`config.mk`:
```
export PLATFORM = ihp-sg13g2
export DESIGN_NAME = register_file
export DESIGN_NICKNAME = d
export VERILOG_FILES = /design/src/rtl/register_file.sv
export SDC_FILE = /design/constraint.sdc
export NUM_CORES = 1
export LEC_CHECK = 0
export BUFFER_PORTS_ARGS = -buffer_cell sg13g2_buf_1
export CAP_MARGIN = 25
export CELL_PAD_IN_SITES_DETAIL_PLACEMENT = 1
export CELL_PAD_IN_SITES_GLOBAL_PLACEMENT = 2
export CORE_MARGIN = 30
export CORE_UTILIZATION = 50
export DETAILED_ROUTE_END_ITERATION = 10
export GPL_TIMING_DRIVEN = 0
export PLACE_DENSITY_LB_ADDON = 0.15
export SYNTH_ARGS = -nofsm -noshare
export SYNTH_HDL_FRONTEND = slang
export SYNTH_SLANG_ARGS = --single-unit
export TNS_END_PERCENT = 100
```
`constraint.sdc`:
```
create_clock -name clk -period 3.6 [get_ports clk]
set_input_delay 0.36 -clock clk [delete_from_list [all_inputs] [get_ports clk]]
set_output_delay 0.36 -clock clk [all_outputs]
set_load 0.05 [all_outputs]
```
`src/rtl/register_file.sv`:
```
// Sixteen-entry, 32-bit register file with one write port, two combinational
// read ports and an auto-incrementing program counter held in R15.
// Reads of R15 see the PC plus a fixed pipeline offset. Reads of R0-R14
// forward the data being written in the same cycle. R15 is never forwarded.
module register_file #(
   parameter logic [31:0] PC_RESET    = 32'h0000_0000,
   parameter logic [31:0] PC_INC      = 32'd4,
   parameter logic [31:0] PC_READ_OFS = 32'd8
) (
   input  logic        clk,
   input  logic        reset_n,
   input  logic        we,
   input  logic [3:0]  wa,
   input  logic [31:0] wd,
   input  logic        pc_en,
   input  logic [3:0]  ra_a,
   input  logic [3:0]  ra_b,
   output logic [31:0] rd_a,
   output logic [31:0] rd_b,
   output logic [31:0] pc
);

   logic [31:0] regs_q [16];
   logic [31:0] regs_d [16];
   logic        pcWrite;
   logic [31:0] pcRead;

   assign pcWrite = we && (wa == 4'd15);
   assign pcRead  = regs_q[15] + PC_READ_OFS;

   // Next-state: an explicit write to R15 takes priority over the increment.
   always_comb begin
      regs_d = regs_q;
      if (we) begin
         regs_d[wa] = wd;
      end
      if (pc_en && !pcWrite) begin
         regs_d[15] = regs_q[15] + PC_INC;
      end
   end

   // State register: reset clears R0-R14 and loads the PC start address.
   always_ff @(posedge clk or negedge reset_n) begin
      if (!reset_n) begin
         for (int i = 0; i < 15; i++) begin
            regs_q[i] <= 32'h0;
         end
         regs_q[15] <= PC_RESET;
      end else begin
         regs_q <= regs_d;
      end
   end

   assign rd_a = (ra_a == 4'd15)          ? pcRead :
                 (we && (wa == ra_a))     ? wd     : regs_q[ra_a];
   assign rd_b = (ra_b == 4'd15)          ? pcRead :
                 (we && (wa == ra_b))     ? wd     : regs_q[ra_b];
   assign pc   = regs_q[15];

endmodule

```
==> run metrics, run 1 <==
via count=roughly 24000; Post-Place Cells=around 2700; Die Ht=between 300 and 400 um; worst-margin pin slew=between 0.7 and 0.8 ns; violated checks=fanout limit; Worst slew margin=just over 70%; TritonRoute pass-1 iters=5; max-fanout violation count=1; nets=between 2000 and 3000; vias in the first global route=between 20000 and 25000; CTS root buf=buf_16; Finish-stage setup viols=0; Critical Path Start Type=primary input; final WL=~180000 um; Final Hold Vio Count=0; Ports=around 140; leakage power=3110 nW; Net Sw Frac=about a quarter; critical path data arrival time=3.15 ns; synthesized cell area=~54000 um2; total CTS buffers=slightly above 80; RSZ-0062 raised after global routing=false; Placer Congestion=0.515; critical path cell sequence=buf_2 > buf_4 > buf_1 > buf_4 > buf_1 > buf_4 > buf_2 > buf_2 > buf_2 > mux4_1 > inv_1 > o21ai_1 > buf_1; Initial Utilization=50.5%; antenna violations before repair=1; synthesized instance count=between 2000 and 2500; CTS sink count=around 510; Hold Crit Class=primary input to flop; clock buffer depth=3; Syn. warnings=1; Die ar.=151000 um2; via-per-instance ratio=around 8.6; GRT Util Overall=15.5%; gr ovfl total=0; slowest stage delay, CP=0.38 ns; Max Cap Viol=0; crit path kind=primary input to primary output; crit-path max FO=8; clk_skew=0.0122 ns; worst setup margin=0.0850 ns; Peak supply drop=between 4000 and 5000 uV; Synth Area per Inst=~24 um2; period utilization=a little over nine tenths; Synth cell types=33; Starting DRT DRC Count=2156; Seq pwr share=a little over half; Pwr Density=315 nW/um2; final setup TNS=0 ns; tap cells=0; Final ANT Viol Nets=0; Core Region=between 100000 and 150000 um2; Critical Path Sink Type=primary output; Clock Power Share=26.7%; # H-tree levels=4; I/O Buffers=just under 100; layout cell share with drive strength beyond 1=9.50%; first-pass GRT wire length=around 240000 um; Finished Layout Cells=2747; Int Pwr=approximately 15 mW; Switch Pwr=4.51 mW; Tmin final=3.51 ns; Slew Viols, Final=0; Post-CTS Setup Bufs=0; Gate power share=20.2%; syn nets=2300; Residual DRC=0; clk slew on worst S/H paths=approximately 0.030 ns; largest net degree at the start of global routing=17; CTS tree=built; overall power=around 19 mW; Row Count=86; DR WL/cell=~66 um; Synth Register Bits=~510; HPWL after DPL=about 140000 um; slowest CP cell=buf_1; most frequent CP cell=buf_2; dpl ws=-0.197 ns; Fillers=5974; P&R area growth vs syn=12.4%; status=complete, but fails checks; post-CTS sizing=2; Crit path required time=roughly 3.2 ns; DIE WIDTH=388 um; # diodes=0; Seq/Total Area, Yosys=approximately 47%; Worst-Skew Late Latency=roughly 0.35 ns; CTS hold repair buffers=0; Fmax achieved=between 200 and 300 MHz
-- worst max-delay path: cells and delay by family --
kind / cells / cell delay (ns)
compound gates: 1 / 0.20
buf+inv: 11 / 2.41
mux: 1 / 0.16
-- cells in the mapped netlist (all sizes together) --
master / count / area, um2
a21o: 36 / 457
buf: 343 / 3060
a21oi: 44 / 399
nor4: 19 / 229
nand3: 12 / 109
nand4: 16 / 174
and3: 4 / 50.8
or4: 2 / 29.0
xor2: 19 / 276
mux2: 512 / 9290
or3: 1 / 12.7
and4: 4 / 58.1
or2: 5 / 45.4
xnor2: 34 / 494
nor2: 63 / 457
o21ai: 49 / 445
nor3: 31 / 303
nand2: 54 / 396
a221oi: 20 / 290
nand2b: 9 / 81.6
a22oi: 118 / 1280
and2: 10 / 90.7
nor2b: 17 / 154
inv: 48 / 261
nand3b: 1 / 12.7
mux4: 269 / 10200
dfrbpq: 512 / 25100
-- logic make-up (layout without fill, tap and decap cells) --
kind of cell	after synthesis	in the layout	share of synthesized area (%)
xor gates and xnor gates	53	53	1.43
DFF	512	512	46.6
buffers and inverters	391	886	6.17
muxes	781	781	36.3
and+or+nand+nor	248	248	4.10
AOI/OAI and AO/OA	267	267	5.34
-- flip-flops by register name, summed over array words and instances, names as in the netlist --
name,count
pc,32
regs_q,480
-- routing by layer --
metal / wire length (um) / up-vias / share of wire (%) / global-route usage, %
Metal5: 1530 / - / 0.84 / 0.331
Metal4: 13100 / 77 / 7.2 / 1.73
Metal3: 83400 / 1214 / 46 / 25.6
Metal2: 84300 / 12100 / 46 / 35.4
Metal1: - / 10100 / - / -
-- cells in the final DEF, fill, tap and decap left out, drive strengths merged, types with 5 or more instances in the layout --
master | synthesis | layout
nor2 | 63 | 63
nand3 | 12 | 12
a22oi | 118 | 118
nand4 | 16 | 16
nor2b | 17 | 17
nor4 | 19 | 19
nand2 | 54 | 54
xnor2 | 34 | 34
o21ai | 49 | 49
mux4 | 269 | 269
nor3 | 31 | 31
mux2 | 512 | 512
buf | 343 | 838
dfrbpq | 512 | 512
a21oi | 44 | 44
xor2 | 19 | 19
a221oi | 20 | 20
nand2b | 9 | 9
and2 | 10 | 10
inv | 48 | 48
or2 | 5 | 5
a21o | 36 | 36
-- power groups by stage --
stage / Clock [mW] / Combinational [mW] / Sequential (mW)
floorplan: 0 / 2.76 / 9.85
global placement: 0 / 3.58 / 10.4
detailed placement: 0 / 3.77 / 10.1
CTS: 5.04 / 3.80 / 10.1
global route: 5.24 / 4.05 / 10.2
finish: 5.09 / 3.84 / 10.1
-- layout make-up --
cell class	count	area, um2	share of cell area (%)
sequential	512	25100	41.5
timing repair buffer	414	3010	4.98
clock buffer	81	3670	6.08
buffer	343	3060	5.06
multi-input combinational	1349	25400	42.0
inverter	48	261	0.432
-- worst paths after layout --
check | slack (ns) | from | cells past startpoint | endpoint
setup / recovery | 0.09 | ra_a[0] | 13 | rd_a[16]
hold / removal | 0.21 | wd[12] | 3 | pc[12]
setup reg to reg | 1.30 | pc[2] | 11 | pc[16]
hold reg to reg | 0.33 | regs_q[183] | 1 | regs_q[183]
max in group asynchronous | 1.51 | reset_n | 7 | regs_q[299]
min in group asynchronous | 0.92 | reset_n | 4 | regs_q[53]
-- per-stage QoR --
step	util (%)	hold slack, ns	area (um2)
finish	56.8	0.210	60500
CTS	56.8	0.146	60500
detailed placement	53.4	0.322	56800
global route	56.8	0.156	60500
floorplan	-	0.308	53800
global placement	51.2	0.318	54500
Note: power is estimated with default switching activity, not from simulation.
==> run 2, diff against run 1 <==
--- a/config.mk
+++ b/config.mk
@@ -9,6 +9,7 @@
 export CAP_MARGIN = 25
 export CELL_PAD_IN_SITES_DETAIL_PLACEMENT = 1
 export CELL_PAD_IN_SITES_GLOBAL_PLACEMENT = 2
+export CORE_ASPECT_RATIO = 0.5
 export CORE_MARGIN = 30
 export CORE_UTILIZATION = 50
 export DETAILED_ROUTE_END_ITERATION = 10
==> constraint.sdc (replaced) <==
create_clock -name clk -period 4.4 [get_ports clk]
set_input_delay 0.44 -clock clk [delete_from_list [all_inputs] [get_ports clk]]
set_output_delay 0.44 -clock clk [all_outputs]
set_load 0.05 [all_outputs]
==> run 2 against run 1 <==
- via count fell by 1.2%
- count of clock-buffer cells in the layout did not move
- largest cell class unchanged
- design area barely moved
- global-route usage up 0.094 points
- largest power group unchanged
- critical endpoint is now rd_a[10]
- clock skew decreased by 0.0038 ns
- flip-flop and latch count unchanged
- first-iteration DRC count up 0.14%
- register-to-register slack improved by 0.63 ns
- combinational power is 18% lower
- non-clock buffer count is 3 higher
- the flow still finishes with violations (fanout limit)
- critical path depth did not move
==> run metrics, run 2 (synthesis gave the netlist of run 1 again) <==
Tmin final=around 4 ns; P&R area growth vs syn=12.5% (was 12.4%); Die Ht=292 um (was 388 um); Clock Power Share=26.8% (was 26.7%); worst-margin pin slew=0.885 ns (was 0.742 ns); first-pass GRT wire length=251000 um (was 245000 um); Slew Viols, Final=0 (unchanged); Die ar.=153000 um2 (was 151000 um2); clk slew on worst S/H paths=0.03 ns (about the same); overall power=15.6 mW (was 19.0 mW); Critical Path Start Type=primary input (unchanged); clk_skew=0.00842 ns (was 0.0122 ns); # H-tree levels=4 (unchanged); clock buffer depth=3 (unchanged); Most flops, register=regs_q (unchanged); DP Area=56800 um2 (about the same); Initial Utilization=50.4% (was 50.5%); Finished Layout Cells=2750 (was 2747); CTS hold repair buffers=0 (unchanged); vias in the first global route=23600 (about the same); Hold WS=0.297 ns (was 0.210 ns); Switch Pwr=3.73 mW (was 4.51 mW); CTS tree=built (unchanged); final WL=190000 um (was 182000 um); Peak supply drop=5770 uV (was 4880 uV); Residual DRC=0 (unchanged); crit-path max FO=8 (unchanged); worst setup margin=0.331 ns (was 0.0850 ns); antenna violations before repair=0 (was 1); Fillers=5998 (was 5974); gr ovfl total=0 (unchanged); TritonRoute pass-1 iters=6 (was 5); layout cell share with drive strength beyond 1=9.35% (was 9.50%); Post-CTS Setup Bufs=0 (unchanged); violated checks=fanout limit (unchanged); tap cells=0 (unchanged); Worst-Skew Late Latency=0.33 ns (was 0.35 ns); HPWL after DPL=150000 um (was 144000 um); CTS root buf=buf_16 (unchanged); Int Pwr=11.9 mW (was 14.5 mW); Crit path required time=3.96 ns (was 3.24 ns); post-route cell area=60500 um2 (about the same); max reg flops=480 (unchanged); Net Sw Frac=23.9% (was 23.7%); largest net degree at the start of global routing=17 (unchanged); via-per-instance ratio=8.47 (was 8.58); status=complete, but fails checks (unchanged); Seq pwr share=53.0% (was 53.1%); Max Cap Viol=0 (unchanged); max-fanout violation count=1 (unchanged); GRT Util Overall=15.6% (was 15.5%); Placer Congestion=0.491 (was 0.515); final setup TNS=0 ns (unchanged); Starting DRT DRC Count=2159 (was 2156); Post-Place Cells=2669 (was 2666); dpl ws=0.395 ns (was -0.197 ns); Final Hold Vio Count=0 (unchanged); Finish-stage setup viols=0 (unchanged); Core Region=107000 um2 (was 106000 um2); I/O Buffers=99 (unchanged); # diodes=0 (unchanged); Gate power share=20.2% (about the same); post-CTS sizing=0 (was 2); CTS sink count=512 (unchanged); via count=23300 (was 23600); total CTS buffers=81 (unchanged); crit path kind=primary input to primary output (unchanged); Ports=144 (unchanged); DR WL/cell=68.9 um (was 66.4 um); RSZ-0062 raised after global routing=false (unchanged); leakage power=3130 nW (was 3110 nW); most common cell after layout, fill and taps aside=buf_1 (unchanged); DIE WIDTH=524 um (was 388 um); critical path data arrival time=3.63 ns (was 3.15 ns); Fmax achieved=approximately 250 MHz; Final ANT Viol Nets=0 (unchanged); Util after Layout=56.6% (was 56.8%); nets=2800 (was 2797); period utilization=92.5%; Pwr Density=258 nW/um2 (was 315 nW/um2); Row Count=61 (was 86); Hold Crit Class=primary input to flop (unchanged); Critical Path Sink Type=primary output (unchanged); Worst slew margin=64.7% (was 70.4%); most frequent cells in the layout=buf_1 (590), mux2_1 (512), dfrbpq_1 (512), mux4_1 (269), buf_2 (132) (was buf_1 (583), mux2_1 (512), dfrbpq_1 (512), mux4_1 (269), buf_2 (136))
## run 2: layout make-up
| cell class | instances | area (um2) | area share (%) |
|---|---|---|---|
| multi-input cells | 1349 | 25400 | 42.0 |
| inverters | 48 | 261 | 0.432 |
| flip-flops and latches | 512 | 25100 | 41.5 |
| plain buffers | 343 | 3060 | 5.06 |
| repair buffers | 417 | 3030 | 5.00 |
| clock buffers | 81 | 3670 | 6.07 |
## run 2: critical path: stages
cell      delay [ns]
buf_2           0.11
buf_4           0.13
buf_1           0.21
buf_4           0.20
buf_1           0.38
buf_4           0.26
buf_1           0.38
buf_2           0.25
buf_1           0.51
mux4_1          0.21
nor2_1          0.04
a221oi_1        0.20
buf_1           0.29
## run 2: final timing paths
check / from / endpoint / slack (ns) / cells after the start
hold / removal: wd[26] / pc[26] / 0.30 / 3
setup / recovery: ra_a[0] / rd_a[10] / 0.33 / 13
max in group asynchronous: reset_n / regs_q[34] / 2.43 / 6
setup reg to reg: pc[2] / pc[3] / 1.93 / 11
hold reg to reg: regs_q[423] / regs_q[423] / 0.33 / 1
min in group asynchronous: reset_n / regs_q[90] / 0.91 / 3
## run 2: power by group through the flow
stage	Combinational (mW)	Sequential [mW]	Clock, mW
global placement	2.92	8.58	0
finish	3.16	8.27	4.19
detailed placement	3.09	8.28	0
global route	3.30	8.34	4.30
floorplan	2.26	8.06	0
CTS	3.11	8.24	4.14
## run 2: routing by layer
| metal | up-vias | GRT usage, % | wire, um |
|---|---|---|---|
| Metal1 | 10200 | - | - |
| Metal2 | 11900 | 33.2 | 83300 |
| Metal3 | 1128 | 27.8 | 92400 |
| Metal4 | 99 | 1.21 | 10900 |
| Metal5 | - | 0.690 | 2890 |
==> run 3, diff against run 2 <==
--- a/config.mk
+++ b/config.mk
@@ -14,7 +14,7 @@
 export CORE_UTILIZATION = 50
 export DETAILED_ROUTE_END_ITERATION = 10
 export GPL_TIMING_DRIVEN = 0
-export PLACE_DENSITY_LB_ADDON = 0.15
+export PLACE_DENSITY = 0.9
 export SYNTH_ARGS = -nofsm -noshare
 export SYNTH_HDL_FRONTEND = slang
 export SYNTH_SLANG_ARGS = --single-unit
==> run 3 against run 2 <==
- the run still ends with fanout limit unresolved
- non-clock buffer count fell by 1
- sequential power about the same
- sequential share of layout area about the same
- core utilization hardly changed
- wire length shrank 4.2%
- clock power about the same
- via count increased by 2.3%
- count of clock-buffer cells in the layout did not move
- setup slack improved by 0.13 ns
- critical path type unchanged
- largest power group unchanged
==> run metrics, run 3 (synthesis gave the netlist of run 1 again) <==
GR peak layer=Metal2 (unchanged); most frequent cells in the layout=buf_1 (589), mux2_1 (512), dfrbpq_1 (512), mux4_1 (269), buf_2 (132) (was buf_1 (590), mux2_1 (512), dfrbpq_1 (512), mux4_1 (269), buf_2 (132)); Worst path top cell family by delay=buffers and inverters (unchanged); leakage power=3110 nW (was 3130 nW); slack of the worst reg-to-reg path=2.24 ns (was 1.93 ns); CTS tree=built (unchanged); Final Hold Vio Count=0 (unchanged); crit path kind=primary input to primary output (unchanged); Max Cap Viol=0 (unchanged); tap cells=0 (unchanged); # diodes=0 (unchanged); worst r2r src=pc[7] (was pc[2]); max reg flops=480 (unchanged); Net Sw Frac=23.9% (about the same); status=complete, but fails checks (unchanged); grt Metal2 use=31.7% (was 33.2%); Seq pwr share=53.1% (was 53.0%); slowest CP cell=buf_1 (unchanged); Bufs and invs on worst path=8 (was 10); Post-Place Cells=2668 (was 2669); layout cell share with drive strength beyond 1=9.35% (about the same); Critical Path Sink Type=primary output (unchanged); Worst-Skew Late Latency=0.33 ns (about the same); Starting DRT DRC Count=2249 (was 2159); nets=2799 (was 2800); Int Pwr=11.9 mW (about the same); gr ovfl total=0 (unchanged); Fmax achieved=254 MHz (was 246 MHz); via-per-instance ratio=8.67 (was 8.47); worst setup margin=0.463 ns (was 0.331 ns); Metal3 usage=25.6% (was 27.8%); Finish-stage setup viols=0 (unchanged); grt Metal4 use=1.90% (was 1.21%); Hold Crit Class=primary input to flop (unchanged); CTS sink count=512 (unchanged); HPWL after DPL=141000 um (was 150000 um); Switch Pwr=3.74 mW (was 3.73 mW); I/O Buffers=99 (unchanged); GRT Util Overall=14.8% (was 15.6%); Peak supply drop=3360 uV (was 5770 uV); Finished Layout Cells=2749 (was 2750); total CTS buffers=81 (unchanged); Core Region=107000 um2 (unchanged); Worst slew margin=67.9% (was 64.7%); Crit path required time=3.96 ns (about the same); worst setup path startpoint=ra_a[3] (was ra_a[0]); Residual DRC=0 (unchanged); Most flops, register=regs_q (unchanged); Die Ht=292 um (unchanged); Row Count=61 (unchanged); Tmin final=3.94 ns (was 4.07 ns); vias in the first global route=23600 (about the same); Pwr Density=258 nW/um2 (about the same); post-CTS sizing=0 (unchanged); dpl ws=0.580 ns (was 0.395 ns); CTS hold repair buffers=0 (unchanged); Post-CTS Setup Bufs=0 (unchanged); Gate power share=20.2% (about the same); DIE WIDTH=524 um (unchanged); Initial Utilization=50.4% (unchanged); Final ANT Viol Nets=0 (unchanged); worst-margin pin slew=0.804 ns (was 0.885 ns); via count=23800 (was 23300); final WL=182000 um (was 190000 um); crit-path max FO=8 (unchanged); Clock Power Share=26.7% (was 26.8%); # H-tree levels=4 (unchanged); Placer Congestion=0.513 (was 0.491); period utilization=89.5% (was 92.5%); Levels on crit path=11 (was 13); max-fanout violation count=1 (unchanged); RSZ-0062 raised after global routing=false (unchanged); Die ar.=153000 um2 (unchanged); Ports=144 (unchanged); critical path cell sequence=buf_2 > buf_4 > buf_1 > buf_4 > buf_1 > buf_1 > buf_1 > mux2_1 > a22oi_1 > o21ai_1 > buf_1 (was buf_2 > buf_4 > buf_1 > buf_4 > buf_1 > buf_4 > buf_1 > buf_2 > buf_1 > mux4_1 > nor2_1 > a221oi_1 > buf_1); worst setup path end=rd_a[30] (was rd_a[10]); first-pass GRT wire length=242000 um (was 251000 um); clk_skew=0.00819 ns (was 0.00842 ns); overall power=15.6 mW (about the same); antenna violations before repair=0 (unchanged); violated checks=fanout limit (unchanged); most frequent CP cell=buf_1 (unchanged); Critical Path Start Type=primary input (unchanged); most common cell after layout, fill and taps aside=buf_1 (unchanged); P&R area growth vs syn=12.4% (was 12.5%); clk slew on worst S/H paths=0.02 ns (was 0.03 ns); Hold WS=0.294 ns (was 0.297 ns); DR WL/cell=66.0 um (was 68.9 um); largest net degree at the start of global routing=17 (unchanged); Worst R2R End=pc[31] (was pc[3]); CTS root buf=buf_16 (unchanged); R2R cell count=7 (was 11); final setup TNS=0 ns (unchanged); TritonRoute pass-1 iters=5 (was 6); critical path data arrival time=3.50 ns (was 3.63 ns); Slew Viols, Final=0 (unchanged); slowest stage delay, CP=0.47 ns (was 0.51 ns); clock buffer depth=3 (unchanged)
[run 3: area by class of cell]
class                           count  area, um2
Timing Repair Buffer              416       3020
Multi-Input combinational cell   1349      25400
Inverter                           48        261
Clock buffer                       81       3670
Buffer                            343       3060
Sequential cell                   512      25100
Fill cell                        6029      46300
[run 3: worst min-delay path by stage]
stage,from,end,slack [ns],cells past startpoint
floorplan,regs_q[139],regs_q[139],0.31,1
global placement,regs_q[403],regs_q[403],0.32,1
detailed placement,regs_q[483],regs_q[483],0.32,1
CTS,wd[12],pc[12],0.24,3
global route,wd[25],regs_q[473],0.25,2
finish,wd[12],pc[12],0.29,3
[run 3: worst register-to-register path, stage delays in order, from the launching register on]
cell and delay (ns):
dfrbpq_1 0.20, buf_8 0.09, buf_1 0.24, and4_1 0.30
nand2_1 0.34, nor4_1 0.48, mux2_1 0.25, a221oi_1 0.10
[run 3: layer usage]
layer   vias up  routed length [um]
Metal5        -                2860
Metal4      139               14200
Metal3     1408               85800
Metal2    12100               78600
Metal1    10100                   -
[run 3: power groups by stage]
stage / logic, mW / clock network, mW / registers, mW
5_1_grt: 3.29 / 4.26 / 8.35
4_1_cts: 3.11 / 4.10 / 8.26
3_5_place_dp: 3.07 / 0 / 8.28
6_report: 3.16 / 4.18 / 8.29
2_1_floorplan: 2.26 / 0 / 8.06
3_3_place_gp: 2.90 / 0 / 8.56
[run 3: stage by stage]
stage / instance area [um2] / utilization [%]
after global routing: 60500 / 56.6
after floorplan: 53800 / -
after CTS: 60500 / 56.6
final: 60500 / 56.6
after global placement: 54500 / 51.0
after detailed placement: 56800 / 53.2
